## src/rtl/axi4lite_master.sv

```systemverilog
// Single-outstanding AXI4-Lite initiator: turns one command into AW/W/B or AR/R
// handshakes and reports completion, or a timeout abort, as a one-cycle response pulse.
module axi4lite_master #(
  parameter int unsigned addrWidth     = 32,
  parameter int unsigned dataWidth     = 32,
  parameter int unsigned strbWidth     = dataWidth / 8,
  parameter int unsigned timeoutCycles = 256
) (
  input  logic                 clk,
  input  logic                 reset,
  input  logic                 cmd_valid,
  output logic                 cmd_ready,
  input  logic                 cmd_write,
  input  logic [addrWidth-1:0] cmd_addr,
  input  logic [dataWidth-1:0] cmd_wdata,
  input  logic [strbWidth-1:0] cmd_wstrb,
  output logic                 rsp_valid,
  output logic                 rsp_write,
  output logic [dataWidth-1:0] rsp_rdata,
  output logic [1:0]           rsp_resp,
  output logic                 rsp_timeout,
  output logic                 AWVALID,
  input  logic                 AWREADY,
  output logic [addrWidth-1:0] AWADDR,
  output logic [2:0]           AWPROT,
  output logic                 WVALID,
  input  logic                 WREADY,
  output logic [dataWidth-1:0] WDATA,
  output logic [strbWidth-1:0] WSTRB,
  input  logic                 BVALID,
  output logic                 BREADY,
  input  logic [1:0]           BRESP,
  output logic                 ARVALID,
  input  logic                 ARREADY,
  output logic [addrWidth-1:0] ARADDR,
  output logic [2:0]           ARPROT,
  input  logic                 RVALID,
  output logic                 RREADY,
  input  logic [dataWidth-1:0] RDATA,
  input  logic [1:0]           RRESP
);
  localparam int unsigned TimerWidth = $clog2(timeoutCycles + 1);
  localparam logic [TimerWidth-1:0] TimerLast = TimerWidth'(timeoutCycles - 1);
  localparam logic [1:0] RespSlverr = 2'b10;

  typedef enum logic [2:0] {IDLE, WR_REQ, WR_RESP, RD_REQ, RD_RESP, DONE} state_t;

  state_t                state;
  logic [addrWidth-1:0]  addr_q;
  logic                  write_q;
  logic [TimerWidth-1:0] timer;
  logic                  aw_hs, w_hs, b_hs, ar_hs, r_hs;
  logic                  progress, waiting, timed_out;

  // One registered address serves both channels; it only changes in IDLE.
  assign AWADDR = addr_q;
  assign ARADDR = addr_q;
  assign AWPROT = 3'b000;
  assign ARPROT = 3'b000;

  assign aw_hs = AWVALID & AWREADY;
  assign w_hs  = WVALID & WREADY;
  assign b_hs  = BVALID & BREADY;
  assign ar_hs = ARVALID & ARREADY;
  assign r_hs  = RVALID & RREADY;

  // A wait state makes progress when it is about to leave for its successor.
  always_comb begin
    progress = 1'b0;
    waiting  = 1'b1;
    unique case (state)
      WR_REQ:  progress = (aw_hs | ~AWVALID) & (w_hs | ~WVALID);
      WR_RESP: progress = b_hs;
      RD_REQ:  progress = ar_hs;
      RD_RESP: progress = r_hs;
      default: waiting  = 1'b0;
    endcase
  end

  assign timed_out = waiting & ~progress & (timer == TimerLast);

  always_ff @(posedge clk or posedge reset) begin
    if (reset) begin
      state       <= IDLE;
      cmd_ready   <= 1'b0;
      addr_q      <= '0;
      write_q     <= 1'b0;
      WDATA       <= '0;
      WSTRB       <= '0;
      AWVALID     <= 1'b0;
      WVALID      <= 1'b0;
      BREADY      <= 1'b0;
      ARVALID     <= 1'b0;
      RREADY      <= 1'b0;
      timer       <= '0;
      rsp_valid   <= 1'b0;
      rsp_write   <= 1'b0;
      rsp_rdata   <= '0;
      rsp_resp    <= 2'b00;
      rsp_timeout <= 1'b0;
    end else begin
      rsp_valid <= 1'b0;
      // Timer restarts on every state entry and never wraps (abort fires first).
      if (waiting && !progress) timer <= timer + 1'b1;
      else                      timer <= '0;

      unique case (state)
        IDLE: begin
          cmd_ready <= 1'b1;
          if (cmd_valid && cmd_ready) begin
            cmd_ready <= 1'b0;
            addr_q    <= cmd_addr;
            write_q   <= cmd_write;
            WDATA     <= cmd_wdata;
            WSTRB     <= cmd_wstrb;
            if (cmd_write) begin
              AWVALID <= 1'b1;
              WVALID  <= 1'b1;
              state   <= WR_REQ;
            end else begin
              ARVALID <= 1'b1;
              state   <= RD_REQ;
            end
          end
        end
        WR_REQ: begin
          if (aw_hs) AWVALID <= 1'b0;
          if (w_hs)  WVALID  <= 1'b0;
          if (progress) begin
            BREADY <= 1'b1;
            state  <= WR_RESP;
          end
        end
        WR_RESP: begin
          if (b_hs) begin
            BREADY      <= 1'b0;
            rsp_valid   <= 1'b1;
            rsp_write   <= 1'b1;
            rsp_rdata   <= '0;
            rsp_resp    <= BRESP;
            rsp_timeout <= 1'b0;
            state       <= DONE;
          end
        end
        RD_REQ: begin
          if (ar_hs) begin
            ARVALID <= 1'b0;
            RREADY  <= 1'b1;
            state   <= RD_RESP;
          end
        end
        RD_RESP: begin
          if (r_hs) begin
            RREADY      <= 1'b0;
            rsp_valid   <= 1'b1;
            rsp_write   <= 1'b0;
            rsp_rdata   <= RDATA;
            rsp_resp    <= RRESP;
            rsp_timeout <= 1'b0;
            state       <= DONE;
          end
        end
        DONE: begin
          cmd_ready <= 1'b1;
          state     <= IDLE;
        end
        default: state <= IDLE;
      endcase

      // Abort overrides whatever the wait state scheduled above.
      if (timed_out) begin
        AWVALID     <= 1'b0;
        WVALID      <= 1'b0;
        BREADY      <= 1'b0;
        ARVALID     <= 1'b0;
        RREADY      <= 1'b0;
        timer       <= '0;
        rsp_valid   <= 1'b1;
        rsp_write   <= write_q;
        rsp_rdata   <= '0;
        rsp_resp    <= RespSlverr;
        rsp_timeout <= 1'b1;
        state       <= DONE;
      end
    end
  end
endmodule
```

## config.mk

```make
export PLATFORM = asap7
export DESIGN_NAME = axi4lite_master
export DESIGN_NICKNAME = d
export VERILOG_FILES = /design/src/rtl/axi4lite_master.sv
export SDC_FILE = /design/constraint.sdc
export NUM_CORES = 1
export LEC_CHECK = 0
export BUFFER_PORTS_ARGS = -buffer_cell BUFx2_ASAP7_75t_R
export CAP_MARGIN = 25
export CORE_MARGIN = 0.5
export CORE_UTILIZATION = 50
export CORNER = BC
export CTS_CLUSTER_DIAMETER = 8
export DETAILED_ROUTE_END_ITERATION = 7
export PLACE_DENSITY = 0.82
export SLEW_MARGIN = 25
export SYNTH_ARGS = -nofsm -noshare
export SYNTH_HDL_FRONTEND = slang
export SYNTH_SLANG_ARGS = --single-unit
```

## constraint.sdc

```tcl
# times in ps, capacitances in fF
create_clock -name clk -period 290 [get_ports clk]
set_input_delay 29 -clock clk [delete_from_list [all_inputs] [get_ports clk]]
set_output_delay 29 -clock clk [all_outputs]
set_load 0.5 [all_outputs]
```

## asap7_excerpts/config.mk

```make
# From asap7/config.mk (excerpt)
# The design's config.mk overrides what is set with ?=.
export DONT_USE_CELLS          = *x1p*_ASAP7* *xp*_ASAP7*
export DONT_USE_CELLS          += SDF* ICG*
export IO_PLACER_H             ?= M4
export IO_PLACER_V             ?= M5
export PLACE_DENSITY ?= 0.60
export MIN_ROUTING_LAYER       ?= M2
export MIN_CLK_ROUTING_LAYER   ?= M4
export MAX_ROUTING_LAYER       ?= M7
```

## asap7_excerpts/tech.lef

```lef
# From asap7/lef/asap7_tech_1x_201209.lef (excerpt)
LAYER M2
  TYPE ROUTING ;
  DIRECTION HORIZONTAL ;
  WIDTH 0.018 ;
  PITCH 0.045 0.036 ;
END M2
LAYER M3
  TYPE ROUTING ;
  DIRECTION VERTICAL ;
  PITCH 0.036 ;
  WIDTH 0.018 ;
END M3
LAYER M4
  TYPE ROUTING ;
  DIRECTION HORIZONTAL ;
  PITCH 0.048 ;
  WIDTH 0.024 ;
END M4
LAYER M5
  TYPE ROUTING ;
  DIRECTION VERTICAL ;
  PITCH 0.048 ;
  WIDTH 0.024 ;
END M5
LAYER M6
  TYPE ROUTING ;
  DIRECTION HORIZONTAL ;
  PITCH 0.064 ;
  WIDTH 0.032 ;
END M6
LAYER M7
  TYPE ROUTING ;
  DIRECTION VERTICAL ;
  PITCH 0.064 ;
  WIDTH 0.032 ;
  TYPE ROUTING ;
  DIRECTION VERTICAL ;
END M7
# From asap7/lef/asap7sc7p5t_28_R_1x_220121a.lef (excerpt)
SITE asap7sc7p5t
  CLASS CORE ;
  SIZE 0.054 BY 0.270 ;
END asap7sc7p5t
```

## asap7_excerpts/setRC.tcl

```tcl
# From asap7/setRC.tcl (excerpt)
# kohm/um and fF/um, for estimates until the routed wires are extracted.
set_layer_rc -layer M2 -resistance 4.62311E-02 -capacitance 1.84542E-01
set_layer_rc -layer M3 -resistance 3.63251E-02 -capacitance 1.53955E-01
set_layer_rc -layer M4 -resistance 2.03083E-02 -capacitance 1.89434E-01
set_layer_rc -layer M5 -resistance 1.93005E-02 -capacitance 1.71593E-01
set_layer_rc -layer M6 -resistance 1.18619E-02 -capacitance 1.76146E-01
set_layer_rc -layer M7 -resistance 1.25311E-02 -capacitance 1.47030E-01
set_wire_rc -signal -resistance 3.23151E-02 -capacitance 1.73323E-01
set_wire_rc -clock -resistance 5.13971E-02 -capacitance 1.44549E-01
```

## asap7_excerpts/cells.lib

```liberty
/* Parts of the Liberty data used for synthesis and timing (excerpt, values as in the source).
   Cells: for some kinds of gate, the type with the most total area after synthesis of run 1. It
   also covers part of the worst setup path after layout of run 1. Some of that path's arcs have
   their delay table, with only the index points near the path's slews and loads. Where several
   tables fit an arc's edges, the slowest sets its delay; tables that set no delay on this path are
   left out. Units and nominal conditions, the same in each file, are given once. Other cells,
   attributes and tables are omitted. */
/* asap7/lib/NLDM/asap7sc7p5t_AO_RVT_FF_nldm_211120.lib.gz */
library (asap7sc7p5t_AO_RVT_FF_nldm_211120) {
  delay_model : table_lookup;
  capacitive_load_unit (1,ff);
  leakage_power_unit : "1pW";
  time_unit : "1ps";
  voltage_unit : "1V";
  nom_temperature : 0;
  nom_voltage : 0.77;
  operating_conditions (PVT_0P77V_0C) {
    process : 1;
    temperature : 0;
    voltage : 0.77;
  }
  cell (AO32x2_ASAP7_75t_R) {
    area : 0.13122;
    leakage_power () {
      value : 109.55;
    }
    pin (Y) {
      direction : output;
      function : "(A1 * A2 * A3) + (B1 * B2)";
    }
    pin (A1) {
      direction : input;
      capacitance : 0.561922;
    }
    pin (A2) {
      direction : input;
      capacitance : 0.469544;
    }
    pin (A3) {
      direction : input;
      capacitance : 0.517215;
    }
    pin (B1) {
      direction : input;
      capacitance : 0.487359;
    }
    pin (B2) {
      direction : input;
      capacitance : 0.443631;
    }
  }
}
/* asap7/lib/NLDM/asap7sc7p5t_INVBUF_RVT_FF_nldm_220122.lib.gz */
library (asap7sc7p5t_INVBUF_RVT_FF_nldm_211120) {
  lu_table_template (delay_template_7x7_x1) {
    variable_1 : input_net_transition;
    variable_2 : total_output_net_capacitance;
  }
  cell (BUFx6f_ASAP7_75t_R) {
    area : 0.1458;
    pin (Y) {
      direction : output;
      function : "A";
      timing () {
        related_pin : "A";
        timing_sense : positive_unate;
        timing_type : combinational;
        cell_fall (delay_template_7x7_x1) {
          index_1 ("10, 20, 40");
          index_2 ("46.08, 92.16");
          values ( \
            "31.841, 50.0699", \
            "34.9128, 53.1437", \
            "39.6808, 57.9089" \
          );
        }
      }
    }
    pin (A) {
      direction : input;
      capacitance : 1.33316;
    }
  }
  cell (INVx1_ASAP7_75t_R) {
    area : 0.04374;
    leakage_power () {
      value : 32.6162;
    }
    pin (Y) {
      direction : output;
      function : "!A";
      timing () {
        related_pin : "A";
        timing_sense : negative_unate;
        timing_type : combinational;
        cell_fall (delay_template_7x7_x1) {
          index_1 ("20, 40, 80");
          index_2 ("1.44, 2.88, 5.76");
          values ( \
            "10.1602, 14.3589, 21.2492", \
            "13.0167, 18.6943, 27.2499", \
            "16.525, 24.021, 35.6269" \
          );
        }
      }
    }
    pin (A) {
      direction : input;
      capacitance : 0.683716;
    }
  }
}
/* asap7/lib/NLDM/asap7sc7p5t_OA_RVT_FF_nldm_211120.lib.gz */
library (asap7sc7p5t_OA_RVT_FF_nldm_211120) {
  lu_table_template (delay_template_7x7_x1) {
    variable_1 : input_net_transition;
    variable_2 : total_output_net_capacitance;
  }
  cell (OA21x2_ASAP7_75t_R) {
    area : 0.10206;
    leakage_power () {
      value : 118.393;
    }
    pin (Y) {
      direction : output;
      function : "(A1 * B) + (A2 * B)";
      timing () {
        related_pin : "B";
        timing_sense : positive_unate;
        timing_type : combinational;
        when : "(A1 * !A2)";
        cell_rise (delay_template_7x7_x1) {
          index_1 ("10, 20");
          index_2 ("1.44, 2.88");
          values ( \
            "17.1387, 19.688", \
            "18.9316, 21.4773" \
          );
        }
      }
    }
    pin (A1) {
      direction : input;
      capacitance : 0.618357;
    }
    pin (A2) {
      direction : input;
      capacitance : 0.64849;
    }
    pin (B) {
      direction : input;
      capacitance : 0.636321;
    }
  }
}
/* asap7/lib/NLDM/asap7sc7p5t_SIMPLE_RVT_FF_nldm_211120.lib.gz */
library (asap7sc7p5t_SIMPLE_RVT_FF_nldm_250407) {
  lu_table_template (delay_template_7x7) {
    variable_1 : input_net_transition;
    variable_2 : total_output_net_capacitance;
  }
  cell (NAND2x1_ASAP7_75t_R) {
    area : 0.08748;
    cell_leakage_power : 73.0228;
    leakage_power () {
      value : 73.0228;
    }
    pin (Y) {
      direction : output;
      function : "(!A) + (!B)";
      timing () {
        related_pin : "B";
        timing_sense : negative_unate;
        timing_type : combinational;
        cell_rise (delay_template_7x7) {
          index_1 ("20, 40, 80");
          index_2 ("0.72, 1.44");
          values ( \
            "10.0462, 12.84", \
            "13.3297, 16.99", \
            "18.2496, 23.0692" \
          );
        }
      }
    }
    pin (A) {
      direction : input;
      capacitance : 1.07898;
    }
    pin (B) {
      direction : input;
      capacitance : 1.08055;
    }
  }
  cell (OR2x2_ASAP7_75t_R) {
    area : 0.08748;
    pin (Y) {
      direction : output;
      function : "(A) + (B)";
      timing () {
        related_pin : "A";
        timing_sense : positive_unate;
        timing_type : combinational;
        cell_fall (delay_template_7x7) {
          index_1 ("10, 20, 40");
          index_2 ("1.44, 2.88, 5.76, 11.52");
          values ( \
            "17.8061, 20.2612, 24.362, 31.584", \
            "20.041, 22.4971, 26.5933, 33.8285", \
            "23.4809, 26.0188, 30.2268, 37.5396" \
          );
        }
      }
    }
    pin (A) {
      direction : input;
      capacitance : 0.574119;
    }
    pin (B) {
      direction : input;
      capacitance : 0.572042;
    }
  }
}
/* asap7/lib/NLDM/asap7sc7p5t_SEQ_RVT_FF_nldm_220123.lib */
library (asap7sc7p5t_SEQ_RVT_FF_nldm_220123) {
  lu_table_template (delay_template_7x7) {
    variable_1 : input_net_transition;
    variable_2 : total_output_net_capacitance;
  }
  cell (DFFASRHQNx1_ASAP7_75t_R) {
    area : 0.37908;
    leakage_power () {
      value : 190.671;
    }
    pin (QN) {
      direction : output;
      function : "IQN";
      timing () {
        related_pin : "CLK";
        timing_sense : non_unate;
        timing_type : rising_edge;
        cell_rise (delay_template_7x7) {
          index_1 ("10, 20, 40");
          index_2 ("5.76, 11.52");
          values ( \
            "57.5094, 74.0094", \
            "60.2201, 76.7139", \
            "64.1477, 80.6348" \
          );
        }
      }
    }
    pin (CLK) {
      direction : input;
      capacitance : 0.503152;
    }
    pin (D) {
      direction : input;
      capacitance : 0.623429;
    }
    pin (RESETN) {
      direction : input;
      capacitance : 0.802909;
    }
    pin (SETN) {
      direction : input;
      capacitance : 1.16446;
    }
    ff (IQN,IQNN) {
      clear : "!SETN";
      clocked_on : "CLK";
      next_state : "!D";
      preset : "!RESETN";
    }
  }
}
```

## After elaboration in Yosys (flattened, before gate mapping)

Cells that the tools add are included.

- Register bits: 124
- Logic and storage cells: 117
- Output and inout port bits: 149

- Bitwise logic cells: 13
- Muxes and demuxes: 52
- Reduce and logical (&&, ||, !) cells: 19
- Equality and inequality tests: 15
- $add $sub $neg: 1

Operators with widths:

| kind | number |
|---|---|
| 32-bit two-way mux | 3 |
| 32-bit case mux with 2 select lines | 1 |
| 3-bit inequality test (second input constant) | 9 |
| 1-bit two-way mux | 24 |
| 3-bit two-way mux | 6 |
| 9-bit two-way mux | 2 |
| 1-bit case mux with 2 select lines | 9 |
| 3-bit case mux with 5 select lines | 1 |
| 3-bit nonzero test | 5 |
| 4-bit AND reduction | 3 |
| 9-bit by 1-bit adder with 9-bit output (second input constant) | 1 |
| 9-bit by 8-bit equality test with 1-bit output (second input constant) | 1 |
| 3-bit AND reduction | 3 |
| 1-bit AND | 8 |
| 2-bit two-way mux | 4 |
| 3-bit by 2-bit equality test with 1-bit output (second input constant) | 2 |
| 3-bit equality test (second input constant) | 2 |
| 5-bit AND reduction | 1 |
| 1-bit case mux with 4 select lines | 1 |
| 2-bit case mux with 2 select lines | 1 |
| 4-bit OR reduction | 1 |
| 3-bit by 1-bit equality test with 1-bit output (second input constant) | 1 |
| 3-bit zero test | 1 |
| 1-bit NOT | 3 |
| other kinds (5) | 7 |

## Depth between registers and ports, before layout

Gate-level depths: netlist of run 1.

- Word-level depth: 9
- Depth in mapped cells: 8

## Worst setup path before layout of run 1

OpenSTA, ideal clock, no wires.

- Path type: register to register
- From: reg state[1]
- To: reg rsp_rdata[0]
- Data required time: 275.2 ps
- Setup time: 14.8 ps
- Arrival: 199.4 ps
- Stages on the path, launching flop included: 8
- Slack: 75.8 ps
- Cell sequence: DFFASRHQNx1 > NAND2x2 > NOR2x2 > AO32x1 > BUFx6f > OAI21x1 > BUFx6f > AO32x2

- Longest elaborated chain between the ends: 7

RTL lines:

| what | RTL line | text |
|---|---|---|
| from (decl) | 48 | `state_t state;` |
| from (signal assigned) | 84 | `state <= IDLE;` |
| from (signal assigned) | 119 | `state <= WR_REQ;` |
| from (signal assigned) | 122 | `state <= RD_REQ;` |
| 3-bit equality test (tied with other cells) | 71, 107 |  |
| 4-bit OR reduction (no source line) / 1-bit case mux with 4 select lines (equally long branches) | n/a |  |
| 1-bit two-way mux / 1-bit NOT (equally long branches) | 71, 80 |  |
| 1-bit AND (2 in series) | 80 | `assign timed_out = waiting & ~progress & (timer == TimerLast);` |
| 3-bit inequality test (no source line) / 3-bit nonzero test (equally long branches) | n/a |  |
| 3-bit AND reduction (no source line) | n/a |  |
| to (signal assigned) | 98 | `rsp_rdata <= '0;` |
| to (signal assigned) | 139 | `rsp_rdata <= '0;` |
| to (signal assigned) | 157 | `rsp_rdata <= RDATA;` |
| to (decl) | 19 | `output logic [dataWidth-1:0] rsp_rdata,` |

Several ways; a longest one is shown, not always the timed one.
A chain may end at the register's enable or synchronous reset.

## Worst setup path after layout of run 1

- From: reg state[2]
- To: reg WDATA[7]

- Longest elaborated chain between the ends: 2

RTL lines:

| what | RTL line | text |
|---|---|---|
| 3-bit zero test | 107 | `unique case (state)` |
| 2-bit AND reduction (no source line) | n/a |  |
| to (signal assigned) | 114 | `WDATA <= cmd_wdata;` |
| to (decl) | 28 | `output logic [dataWidth-1:0] WDATA,` |

No other way between the ends.

## Use of the excerpt's cells after synthesis of run 1

Instances and area:

| cell type | number | area of all instances (sq um) |
|---|---|---|
| DFFASRHQNx1 | 124 | 47.006 |
| OA21x2 | 75 | 7.654 |
| NAND2x1 | 79 | 6.911 |
| INVx1 | 120 | 5.249 |
| AO32x2 | 30 | 3.937 |
| BUFx6f | 6 | 0.875 |
| OR2x2 | 6 | 0.525 |
| types not in the excerpt (30) | 132 | 12.160 |
| total | 572 | 84.316 |

## Cell delays on the worst setup path of the routed design of run 1

With extracted wires. A load is pins plus wire; the timer also models wire resistance, so a delay can differ from the table's value at that load.

- Path type: register to register
- Launch clock arrival: 61.1 ps

Arcs:

| cell type | pins | transitions | wire delay to the input (ps) | slew at the input (ps) | fanout | load capacitance (fF) | cell delay (ps) |
|---|---|---|---|---|---|---|---|
| DFFASRHQNx1 | CLK -> QN | rise -> rise | 0.0 | 11.8 | 10 | 11.10 | 72.8 |
| INVx1 | A -> Y | rise -> fall | 0.6 | 76.9 | 4 | 2.67 | 22.4 |
| OR2x2 | A -> Y | fall -> fall | 0.3 | 29.7 | 4 | 3.01 | 24.2 |
| OR3x4 | C -> Y | fall -> fall | 0.4 | 12.6 | 15 | 14.83 | 46.0 |
| BUFx6f | A -> Y | fall -> fall | 2.0 | 32.3 | 49 | 48.28 | 31.1 |
| NAND2x1 | B -> Y | fall -> rise | 15.7 | 68.5 | 1 | 0.88 | 17.8 |
| OA21x2 | B -> Y | rise -> rise | 0.1 | 19.6 | 1 | 1.00 | 18.1 |

- Arrival: 312.8 ps
- Data required time: 335.7 ps
- Slack: 23.0 ps

==> run summary, run 1 <==
max-capacitance violation count -> 0
Boundary Pins -> 262
worst-case clock buffer depth -> 2
global placement routability congestion -> 0.5761
average footprint of a synthesized cell -> 0.1474 um2
Synth Warn # -> 1
initial DRC count -> 213
relative contribution of sequential cells to total power -> 35.6%
cell chosen for the clock root -> BUFx4_ASAP7_75t_R
critical path capture point type -> flop
total power density per cell area -> 26000 nW/um2
post-CTS setup buffer count -> 0
TritonRoute pass-1 iters -> 4
dpl cell area -> 107.0 um2
Post-DP HPWL -> 1.347 mm
commonest non-fill, non-tap cell in the layout -> BUFx2_ASAP7_75t_R
Worst Tran Pin Value -> 156.7 ps
Vias per Instance -> 6.129
min cycle time layout -> 267.0 ps
sort of element at the start of the critical path -> flop
number of fillers in the final layout -> 682
cells along the critical path -> INVx1, OR2x2, OR3x4, BUFx6f, NAND2x1, OA21x2
count of buffers inserted at the top-level ports -> 255
cell area after synthesis -> 84.32 um2
hold slack -> 1.811 ps
gate count of the mapped netlist -> 572
clock share of power -> 20.5%
final setup violation count -> 0
combinational fraction of design power -> 43.8%
internal power summed over all cells -> 2204 uW
number of flip-flops and latches in the synthesized netlist -> 124
worst setup slack before clock tree synthesis -> 37.17 ps
vias in the first global route -> 7221
Die Height -> 13.99 um
switching portion of total power -> 33.39%
number of instances resized during post-cts repair -> 0
CP max FO -> 49
core region area -> 163.8 um2
number of sinks driven by the clock tree -> 124
Leak Pwr -> 0.06361 uW
initial standard-cell utilization of the core -> 51.48%
post-route antenna net violation count -> 0
multi-input logic area -> 26.58 um2
M4 routed wirelength -> 240 um
headroom to the max-slew limit -> 51.03%
DR vias -> 7581
part of the cycle the worst path needs -> 92.08%
first-pass GRT wire length -> 3.303 mm
total overflow reported by the global router -> 0
Max Transition Viols Final -> 0
Distinct cells, synth -> 37
type of the tightest min-delay check -> input port to asynchronous set/reset pin
total inserted antenna cells -> 0
endpoint arrival time on the critical path -> 313 ps
clock-pin slew reported for the worst setup and hold paths after clock tree synthesis -> 12 ps
number of standard-cell rows in the floorplan -> 47
TritonCTS clock tree -> done
delay of the slowest cell on the worst path -> 73 ps
final hold violation count -> 0
Data required, critical path -> 336 ps
WS Path Type -> flop to flop
Die Wd -> 13.99 um
outcome -> finished clean
wire length on M2 -> 628 um
Peak Freq -> 3745 MHz
unrepaired setup endpoints after global routing -> no
area of the die -> 195.6 um2
Worst-Skew Late Latency -> 62 ps
clock skew -> 4.784 ps
Total GRT Usage -> 13.25%
total wire length -> 2.151 mm
number of DRC violations after detailed routing -> 0
setup ws final -> 22.97 ps
average wire per standard cell -> 1.739 um
summed negative setup slack over all endpoints -> 0 ps
most frequent cells in the layout -> BUFx2_ASAP7_75t_R (467), DFFASRHQNx1_ASAP7_75t_R (124), TIEHIx1_ASAP7_75t_R (124)
Max IR drop VDD -> 7184 uV
cell with the largest stage delay on the worst path -> DFFASRHQNx1_ASAP7_75t_R
sequential cell area -> 47.01 um2
post-synthesis sequential area ratio -> 55.75%
WL M3 -> 1.128 mm
number of buffers inserted for hold repair after clock tree synthesis -> 206
area growth from synthesis to layout -> 50.98%
fraction of layout instances using a drive strength above 1 -> 56.17%
Max H-tree Level -> 4
final-stage net count -> 1243
fin area -> 127.3 um2
clock buffers created by TritonCTS -> 17
Switch Pwr -> 1105 uW
largest net degree at the start of global routing -> 62
-- worst paths after layout --
path                              from            to  slack (ps)  cells after the start
max                           state[2]      WDATA[7]          23                      6
min                              reset    ARADDR[11]           2                      3
max reg2reg                   state[2]      WDATA[7]          23                      6
min reg2reg                rsp_timeout   rsp_timeout          48                      2
max in group asynchronous        reset      WDATA[2]         193                      4
min in group clk              RDATA[2]  rsp_rdata[2]           4                      4
-- cell usage after synthesis, drive strengths merged --
cell       number  area, um2
OR2             6     0.5249
AOI22           1     0.1458
BUF            65      5.322
NOR3            1     0.1604
AND5            2     0.2333
AO22            1     0.1312
AND4            1     0.1021
OR3             4     0.3937
OAI22           1     0.1458
NAND2          81      7.203
XOR2            2     0.3208
NOR2            5     0.5540
INV           122      5.365
AO221           1     0.1458
AO21           13      1.152
AO32           36      4.636
AND2            7     0.6124
DFFASRHQN     124      47.01
AOI21           4     0.4666
AOI211          1     0.1750
AND3            6     0.5249
TIELO           1    0.04374
OA211           3     0.3499
OR4             3     0.3208
TIEHI           1    0.04374
OA21           75      7.655
OAI21           5     0.5832
-- layout make-up --
cell class | instances | share of cell area, %
multi-input combinational | 259 | 20.88
tap | 94 | 2.153
sequential | 124 | 36.93
inverter | 122 | 4.238
tie | 130 | 4.467
timing repair buffer | 476 | 27.51
clock buffer | 20 | 2.978
clock inverter | 12 | 0.8476
-- sequential cells by signal (all words and copies together) (netlist names) --
signal and flops:
ARADDR 32, ARVALID 1, AWVALID 1, BREADY 1, RREADY 1, WDATA 32
WSTRB 4, WVALID 1, cmd_ready 1, rsp_rdata 32, rsp_resp 2, rsp_timeout 1
rsp_valid 1, rsp_write 1, state 3, timer 9, write_q 1
-- through the flow --
stage	utilization (%)	total power, uW	std cells
6_report	77.73	3310	1237
5_1_grt	77.73	3405	1237
4_1_cts	77.50	3277	1232
3_5_place_dp	65.36	2540	994
3_3_place_gp	65.36	2520	994
2_1_floorplan	-	2172	700
-- cells by family (layout without fill, tap and decap cells) --
family | after synthesis | in the layout | share of synthesized area, %
AND/OR/NAND/NOR | 116 | 116 | 12.61
XOR/XNOR | 2 | 2 | 0.3804
flip-flops | 124 | 124 | 55.75
buffers and inverters | 187 | 630 | 12.68
other | 2 | 130 | 0.1038
AO/OA/AOI/OAI | 141 | 141 | 18.49
-- routing by layer --
layer / GRT usage, % / up-vias / share of wire, %
M1: - / 2771 / -
M7: 0 / - / 0
M2: 27.00 / 3939 / 29
M4: 3.007 / 187 / 11
M5: 6.175 / 0 / 7.1
M3: 28.66 / 684 / 52
M6: 0 / 0 / 0
-- worst max-delay path: cells and delay by family, from the launching register on --
family          cells  cell delay (ps)
compound gates      1               18
buf+inv             2               53
flops               1               73
simple gates        3               88
-- power by group through the flow --
stage               combinational [uW]  sequential (uW)  clock (uW)
floorplan                         1010             1160           0
global placement                  1340             1180           0
detailed placement                1360             1180           0
CTS                               1420             1170         682
global route                      1510             1190         705
finish                            1450             1180         679
(Power assumes the default switching activity.)
==> inputs of run 2 (changes only) <==
PLACE_DENSITY = 0.9   (was 0.82)
==> run 2 against run 1 <==
  * The run now ends with hold timing unresolved
  * Critical path depth unchanged
  * Clock power grew 1%
  * Critical endpoint is now ARADDR[28]
  * Maximum frequency rose by 7.6%
  * Clock skew down 0.76 ps
  * Largest cell class unchanged
==> run summary, run 2 (synthesis gave the netlist of run 1 again) <==
Leak Pwr -> 0.06404 uW (was 0.06361 uW)
outcome -> complete, but fails checks (was finished clean)
Crit path max-delay family -> simple AND/OR/NAND/NOR gates (unchanged)
unrepaired setup endpoints after global routing -> no (unchanged)
post-route antenna net violation count -> 0 (unchanged)
endpoint arrival time on the critical path -> 294 ps (was 313 ps)
total wire length -> 2.241 mm (was 2.151 mm)
global routing usage on M3 -> 32.08% (was 28.66%)
part of the cycle the worst path needs -> 85.55% (was 92.08%)
type of the tightest min-delay check -> input port to asynchronous set/reset pin (unchanged)
worst setup path startpoint -> state[1] (was state[2])
number of fillers in the final layout -> 632 (was 682)
most frequent cells in the layout -> BUFx2_ASAP7_75t_R (467), DFFASRHQNx1_ASAP7_75t_R (124), TIEHIx1_ASAP7_75t_R (124) (unchanged)
hold slack -> -0.3239 ps (was 1.811 ps)
core region area -> 163.8 um2 (unchanged)
Peak Freq -> 4031 MHz (was 3745 MHz)
most congested layer reported by global routing -> M3 (unchanged)
headroom to the max-slew limit -> 45.90% (was 51.03%)
global placement routability congestion -> 0.5686 (was 0.5761)
capture point of the worst reg-to-reg path -> ARADDR[28] (was WDATA[7])
Worst-Skew Late Latency -> 62 ps (about the same)
Max H-tree Level -> 4 (unchanged)
post-route insts no fill -> 1241 (was 1237)
largest net degree at the start of global routing -> 62 (unchanged)
Vias per Instance -> 6.164 (was 6.129)
initial DRC count -> 206 (was 213)
TritonCTS clock tree -> done (unchanged)
Die Height -> 13.99 um (unchanged)
final setup violation count -> 0 (unchanged)
initial standard-cell utilization of the core -> 51.48% (unchanged)
CP Capture Point -> ARADDR[28] (was WDATA[7])
cell count along the critical path -> 6 (unchanged)
WS Path Type -> flop to flop (unchanged)
critical path capture point type -> flop (unchanged)
commonest non-fill, non-tap cell in the layout -> BUFx2_ASAP7_75t_R (unchanged)
first-pass GRT wire length -> 3.507 mm (was 3.303 mm)
post-CTS setup buffer count -> 0 (unchanged)
vias in the first global route -> 7596 (was 7221)
min cycle time layout -> 248.1 ps (was 267.0 ps)
total overflow reported by the global router -> 0 (unchanged)
Boundary Pins -> 262 (unchanged)
count of buffers inserted at the top-level ports -> 255 (unchanged)
clock-pin slew reported for the worst setup and hold paths after clock tree synthesis -> 12 ps (about the same)
TritonRoute pass-1 iters -> 4 (unchanged)
clock buffers created by TritonCTS -> 17 (unchanged)
summed negative setup slack over all endpoints -> 0 ps (unchanged)
worst flop-to-flop path startpoint -> state[1] (was state[2])
internal reg-to-reg setup slack -> 42 ps (was 23 ps)
total power density per cell area -> 26140 nW/um2 (was 26000 nW/um2)
delay of the slowest cell on the worst path -> 62 ps (was 73 ps)
Total GRT Usage -> 14.10% (was 13.25%)
average wire per standard cell -> 1.806 um (was 1.739 um)
violations in the final reports -> hold timing
total inserted antenna cells -> 0 (unchanged)
Worst Tran Pin Value -> 173.1 ps (was 156.7 ps)
r2r worst-path depth -> 6 (unchanged)
number of instances in the placed design -> 997 (was 994)
fraction of layout instances using a drive strength above 1 -> 56.32% (was 56.17%)
number of DRC violations after detailed routing -> 0 (unchanged)
CP max FO -> 29 (was 49)
global routing usage on M2 -> 27.27% (was 27.00%)
DR vias -> 7650 (was 7581)
area of the die -> 195.6 um2 (unchanged)
buffers plus inverters on the worst setup path -> 1 (was 2)
Max Transition Viols Final -> 0 (unchanged)
final hold violation count -> 1 (was 0)
number of standard-cell rows in the floorplan -> 47 (unchanged)
cell chosen for the clock root -> BUFx4_ASAP7_75t_R (unchanged)
sort of element at the start of the critical path -> flop (unchanged)
number of sinks driven by the clock tree -> 124 (unchanged)
worst-case clock buffer depth -> 2 (unchanged)
Global Route M4 Usage -> 4.152% (was 3.007%)
max-capacitance violation count -> 0 (unchanged)
cell with the largest stage delay on the worst path -> DFFASRHQNx1_ASAP7_75t_R (unchanged)
clock skew -> 4.021 ps (was 4.784 ps)
cells along the critical path -> NAND2x2, OR2x2, OR3x4, BUFx3, NAND2x1, OA21x2 (was INVx1, OR2x2, OR3x4, BUFx6f, NAND2x1, OA21x2)
area growth from synthesis to layout -> 51.36% (was 50.98%)
Post-DP HPWL -> 1.348 mm (was 1.347 mm)
Data required, critical path -> 336 ps (about the same)
final-stage net count -> 1247 (was 1243)
Die Wd -> 13.99 um (unchanged)
Max IR drop VDD -> 7940 uV (was 7184 uV)
run 2: cell count changes in the layout (fill, tap and decap cells not counted), sizes merged:
cell	change
INV	+2
BUF	+2
run 2: per-stage QoR:
step | total power, uW | setup slack [ps] | hold WS [ps] | area [um2] | util [%]
finish | 3336 | 41.90 | -0.3239 | 127.6 | 77.92
global route | 3432 | 38.84 | 0.1902 | 127.6 | 77.92
CTS | 3290 | 49.03 | -5.381 | 127.3 | 77.70
detailed placement | 2547 | 52.93 | 42.60 | 107.3 | 65.49
global placement | 2520 | 56.89 | 42.51 | 107.3 | 65.49
floorplan | 2172 | 30.72 | 30.64 | 89.91 | -
run 2: cell type report:
class	instances	area, um2	share of cell area [%]
clock buffers	18	3.601	2.822
clock inverters	14	1.312	1.028
inverters	122	5.395	4.227
multi-input cells	259	26.58	20.83
flip-flops and latches	124	47.01	36.83
well taps	94	2.741	2.148
tie cells	130	5.686	4.456
repair buffers	480	35.30	27.66
run 2: how the worst min path moves through the flow:
stage	start	endpoint	slack, ps	cells after the start
floorplan	RDATA[23]	rsp_rdata[23]	31	1
global placement	RDATA[23]	rsp_rdata[23]	43	2
detailed placement	RDATA[23]	rsp_rdata[23]	43	2
CTS	RRESP[1]	rsp_resp[1]	-5	4
global route	RDATA[24]	rsp_rdata[24]	0.2	4
finish	reset	ARADDR[19]	-0.3	3
run 2: power breakdown:
part	leakage, uW	switching [uW]	internal, uW
clock	0.00445	307	381
combinational	0.0451	632	833
sequential	0.0145	193	990
total	0.0640	1130	2200
run 2: metal layers:
layer | vias to the layer above | routed length [um]
M6 | 0 | 0
M5 | 0 | 124
M1 | 2779 | -
M4 | 174 | 259
M2 | 3976 | 613
M3 | 721 | 1243
M7 | - | 0
run 2: what timing repair did:
item                                   4_1_cts  5_1_grt
setup endpoints to repair                    0        0
hold buffers                               207        5
resized for setup                            0        0
endpoints found under the hold margin      118       12
run 2: tightest hold or removal path, cell delays in order:
cell and delay (ps):
BUFx2_ASAP7_75t_R 11, BUFx2_ASAP7_75t_R 14, INVx3_ASAP7_75t_R 33
==> inputs of run 3 (changes only) <==
clock period = 230 ps   (was 290 ps; I/O delays follow)
==> run 3 against run 2 <==
  * Sequential share of layout area fell by 2.2 points
  * Clock skew rose by 0.48 ps
  * Largest power group unchanged
  * Flip-flop and latch count did not move
  * The flow now finishes without violations
  * Register-to-register slack got worse by 42 ps
  * Critical path depth rose by 2
  * Sequential power rose by 26%
  * Die area did not move
  * Combinational power rose by 38%
  * Critical path type unchanged
  * Largest cell class unchanged
==> run summary, run 3 (synthesis gave the netlist of run 1 again) <==
type of the tightest min-delay check -> input port to flop (was input port to asynchronous set/reset pin)
cell chosen for the clock root -> BUFx4_ASAP7_75t_R (unchanged)
area of the die -> 195.6 um2 (unchanged)
worst setup slack before clock tree synthesis -> 12.02 ps (was 52.93 ps)
final hold violation count -> 0 (was 1)
switching portion of total power -> 33.54% (was 33.94%)
final setup violation count -> 0 (unchanged)
Max IR drop VDD -> 9487 uV (was 7940 uV)
number of fillers in the final layout -> 597 (was 632)
outcome -> finished clean (was complete, but fails checks)
buffers plus inverters on the worst setup path -> 4 (was 1)
total wire length -> 2.746 mm (was 2.241 mm)
relative contribution of sequential cells to total power -> 33.6% (was 35.5%)
Boundary Pins -> 262 (unchanged)
hold slack -> 1.109 ps (was -0.3239 ps)
WS Path Type -> flop to flop (unchanged)
headroom to the max-slew limit -> 60.87% (was 45.90%)
global routing usage on M3 -> 33.76% (was 32.08%)
TritonCTS clock tree -> done (unchanged)
Global Route M4 Usage -> 4.173% (was 4.152%)
core region area -> 163.8 um2 (unchanged)
cells along the critical path -> BUFx3, INVx2, AND2x2, AO32x2, OAI21x1, BUFx6f, AO32x1, BUFx2 (was NAND2x2, OR2x2, OR3x4, BUFx3, NAND2x1, OA21x2)
Vias per Instance -> 6.408 (was 6.164)
Max H-tree Level -> 4 (unchanged)
vias in the first global route -> 7696 (was 7596)
total inserted antenna cells -> 0 (unchanged)
global placement routability congestion -> 0.5764 (was 0.5686)
unrepaired setup endpoints after global routing -> yes (was no)
initial DRC count -> 228 (was 206)
Die Wd -> 13.99 um (unchanged)
count of buffers inserted at the top-level ports -> 255 (unchanged)
clock buffers created by TritonCTS -> 17 (unchanged)
endpoint arrival time on the critical path -> 275 ps (was 294 ps)
critical path capture point type -> flop (unchanged)
Peak Freq -> 4350 MHz (was 4031 MHz)
sequential cell area -> 47.01 um2 (unchanged)
most congested layer reported by global routing -> M3 (unchanged)
CP max FO -> 27 (was 29)
Post-DP HPWL -> 1.368 mm (was 1.348 mm)
number of standard-cell rows in the floorplan -> 47 (unchanged)
commonest non-fill, non-tap cell in the layout -> BUFx2_ASAP7_75t_R (unchanged)
initial standard-cell utilization of the core -> 51.48% (unchanged)
Total GRT Usage -> 14.68% (was 14.10%)
max-capacitance violation count -> 0 (unchanged)
largest net degree at the start of global routing -> 49 (was 62)
global routing usage on M2 -> 27.56% (was 27.27%)
internal power summed over all cells -> 2948 uW (was 2204 uW)
clock share of power -> 20.5% (was 20.6%)
final-stage net count -> 1343 (was 1247)
Max Transition Viols Final -> 0 (unchanged)
Die Height -> 13.99 um (unchanged)
number of sinks driven by the clock tree -> 124 (unchanged)
combinational fraction of design power -> 45.9% (was 43.9%)
Worst-Skew Late Latency -> 61 ps (was 62 ps)
DR vias -> 8567 (was 7650)
post-route antenna net violation count -> 0 (unchanged)
first-pass GRT wire length -> 3.621 mm (was 3.507 mm)
clock-pin slew reported for the worst setup and hold paths after clock tree synthesis -> 11 ps (was 12 ps)
setup ws final -> 0.1113 ps (was 41.90 ps)
fraction of layout instances using a drive strength above 1 -> 59.69% (was 56.32%)
total power density per cell area -> 32710 nW/um2 (was 26140 nW/um2)
number of DRC violations after detailed routing -> 0 (unchanged)
Data required, critical path -> 275 ps (was 336 ps)
worst-case clock buffer depth -> 2 (unchanged)
sort of element at the start of the critical path -> flop (unchanged)
total overflow reported by the global router -> 0 (unchanged)
Crit path max-delay family -> compound AO/OA/AOI/OAI gates (was simple AND/OR/NAND/NOR gates)
min cycle time layout -> 229.9 ps (was 248.1 ps)
delay of the slowest cell on the worst path -> 58 ps (was 62 ps)
part of the cycle the worst path needs -> 99.95% (was 85.55%)
most frequent cells in the layout -> BUFx2_ASAP7_75t_R (552), DFFASRHQNx1_ASAP7_75t_R (124), TIEHIx1_ASAP7_75t_R (124) (was BUFx2_ASAP7_75t_R (467), DFFASRHQNx1_ASAP7_75t_R (124), TIEHIx1_ASAP7_75t_R (124))
area growth from synthesis to layout -> 60.87% (was 51.36%)
cell with the largest stage delay on the worst path -> DFFASRHQNx1_ASAP7_75t_R (unchanged)
Worst Tran Pin Value -> 125.2 ps (was 173.1 ps)
Leak Pwr -> 0.07079 uW (was 0.06404 uW)
multi-input logic area -> 26.68 um2 (was 26.58 um2)
average wire per standard cell -> 2.054 um (was 1.806 um)
TritonRoute pass-1 iters -> 4 (unchanged)
Switch Pwr -> 1488 uW (was 1132 uW)
clock skew -> 4.505 ps (was 4.021 ps)
-- run 3: cell count changes in the layout (fill, tap and decap cells not counted), sizes merged --
| cell | change |
|---|---|
| BUF | +101 |
| INV | -6 |
| OR3 | +1 |
-- run 3: metrics by stage --
stage               setup TNS, ps  total power, uW  area, um2  util, %  cells
finish                          0             4436      135.6    82.82   1337
global route               -8.582             4543      135.6    82.82   1337
CTS                             0             4263      128.9    78.68   1249
detailed placement              0             3245      108.4    66.20   1007
global placement                0             3215      108.4    66.20   1007
floorplan                       0             2734      89.93        -    700
-- run 3: worst register-to-register path, stage by stage, from the launching register on --
cell and delay [ps]:
DFFASRHQNx1_ASAP7_75t_R 58, BUFx3_ASAP7_75t_R 21, INVx2_ASAP7_75t_R 5, AND2x2_ASAP7_75t_R 16, AO32x2_ASAP7_75t_R 32, OAI21x1_ASAP7_75t_R 20, BUFx6f_ASAP7_75t_R 22, AO32x1_ASAP7_75t_R 25
BUFx2_ASAP7_75t_R 15
-- run 3: power groups by stage --
stage	sequential, uW	clock, uW	combinational [uW]
floorplan	1460	0	1270
global placement	1480	0	1740
detailed placement	1480	0	1760
CTS	1470	904	1890
global route	1500	935	2100
finish	1490	909	2030
-- run 3: area by class of cell --
type                       count  area share (%)
sequential                   124           34.66
timing repair buffer         575           31.70
multi-input combinational    260           19.67
tie                          130           4.192
inverter                     122           3.977
clock buffer                  24           3.289
tap                           94           2.021
clock inverter                 8          0.4945
-- run 3: final timing paths --
kind | start | end | slack [ps] | cells past startpoint
worst max-delay path | state[1] | rsp_rdata[24] | 0.1 | 8
worst min-delay path | cmd_wdata[16] | WDATA[16] | 1 | 4
worst max register to register | state[1] | rsp_rdata[24] | 0.1 | 8
worst min register to register | ARADDR[5] | ARADDR[5] | 49 | 2
max in group asynchronous | reset | WDATA[8] | 139 | 5
min in group asynchronous | reset | rsp_valid | 8 | 4
-- run 3: timing repair --
item | CTS | global route
hold endpoints to repair | 152 | 121
setup buffers | 0 | 3
hold buffers | 210 | 84
endpoints found under the setup margin | 0 | 25
gates resized for setup | 0 | 6
-- run 3: per-layer routing --
layer	share of wire [%]	wire, um
M2	25	697
M6	0.036	1
M7	0	0
M3	56	1526
M4	12	336
M5	6.7	184
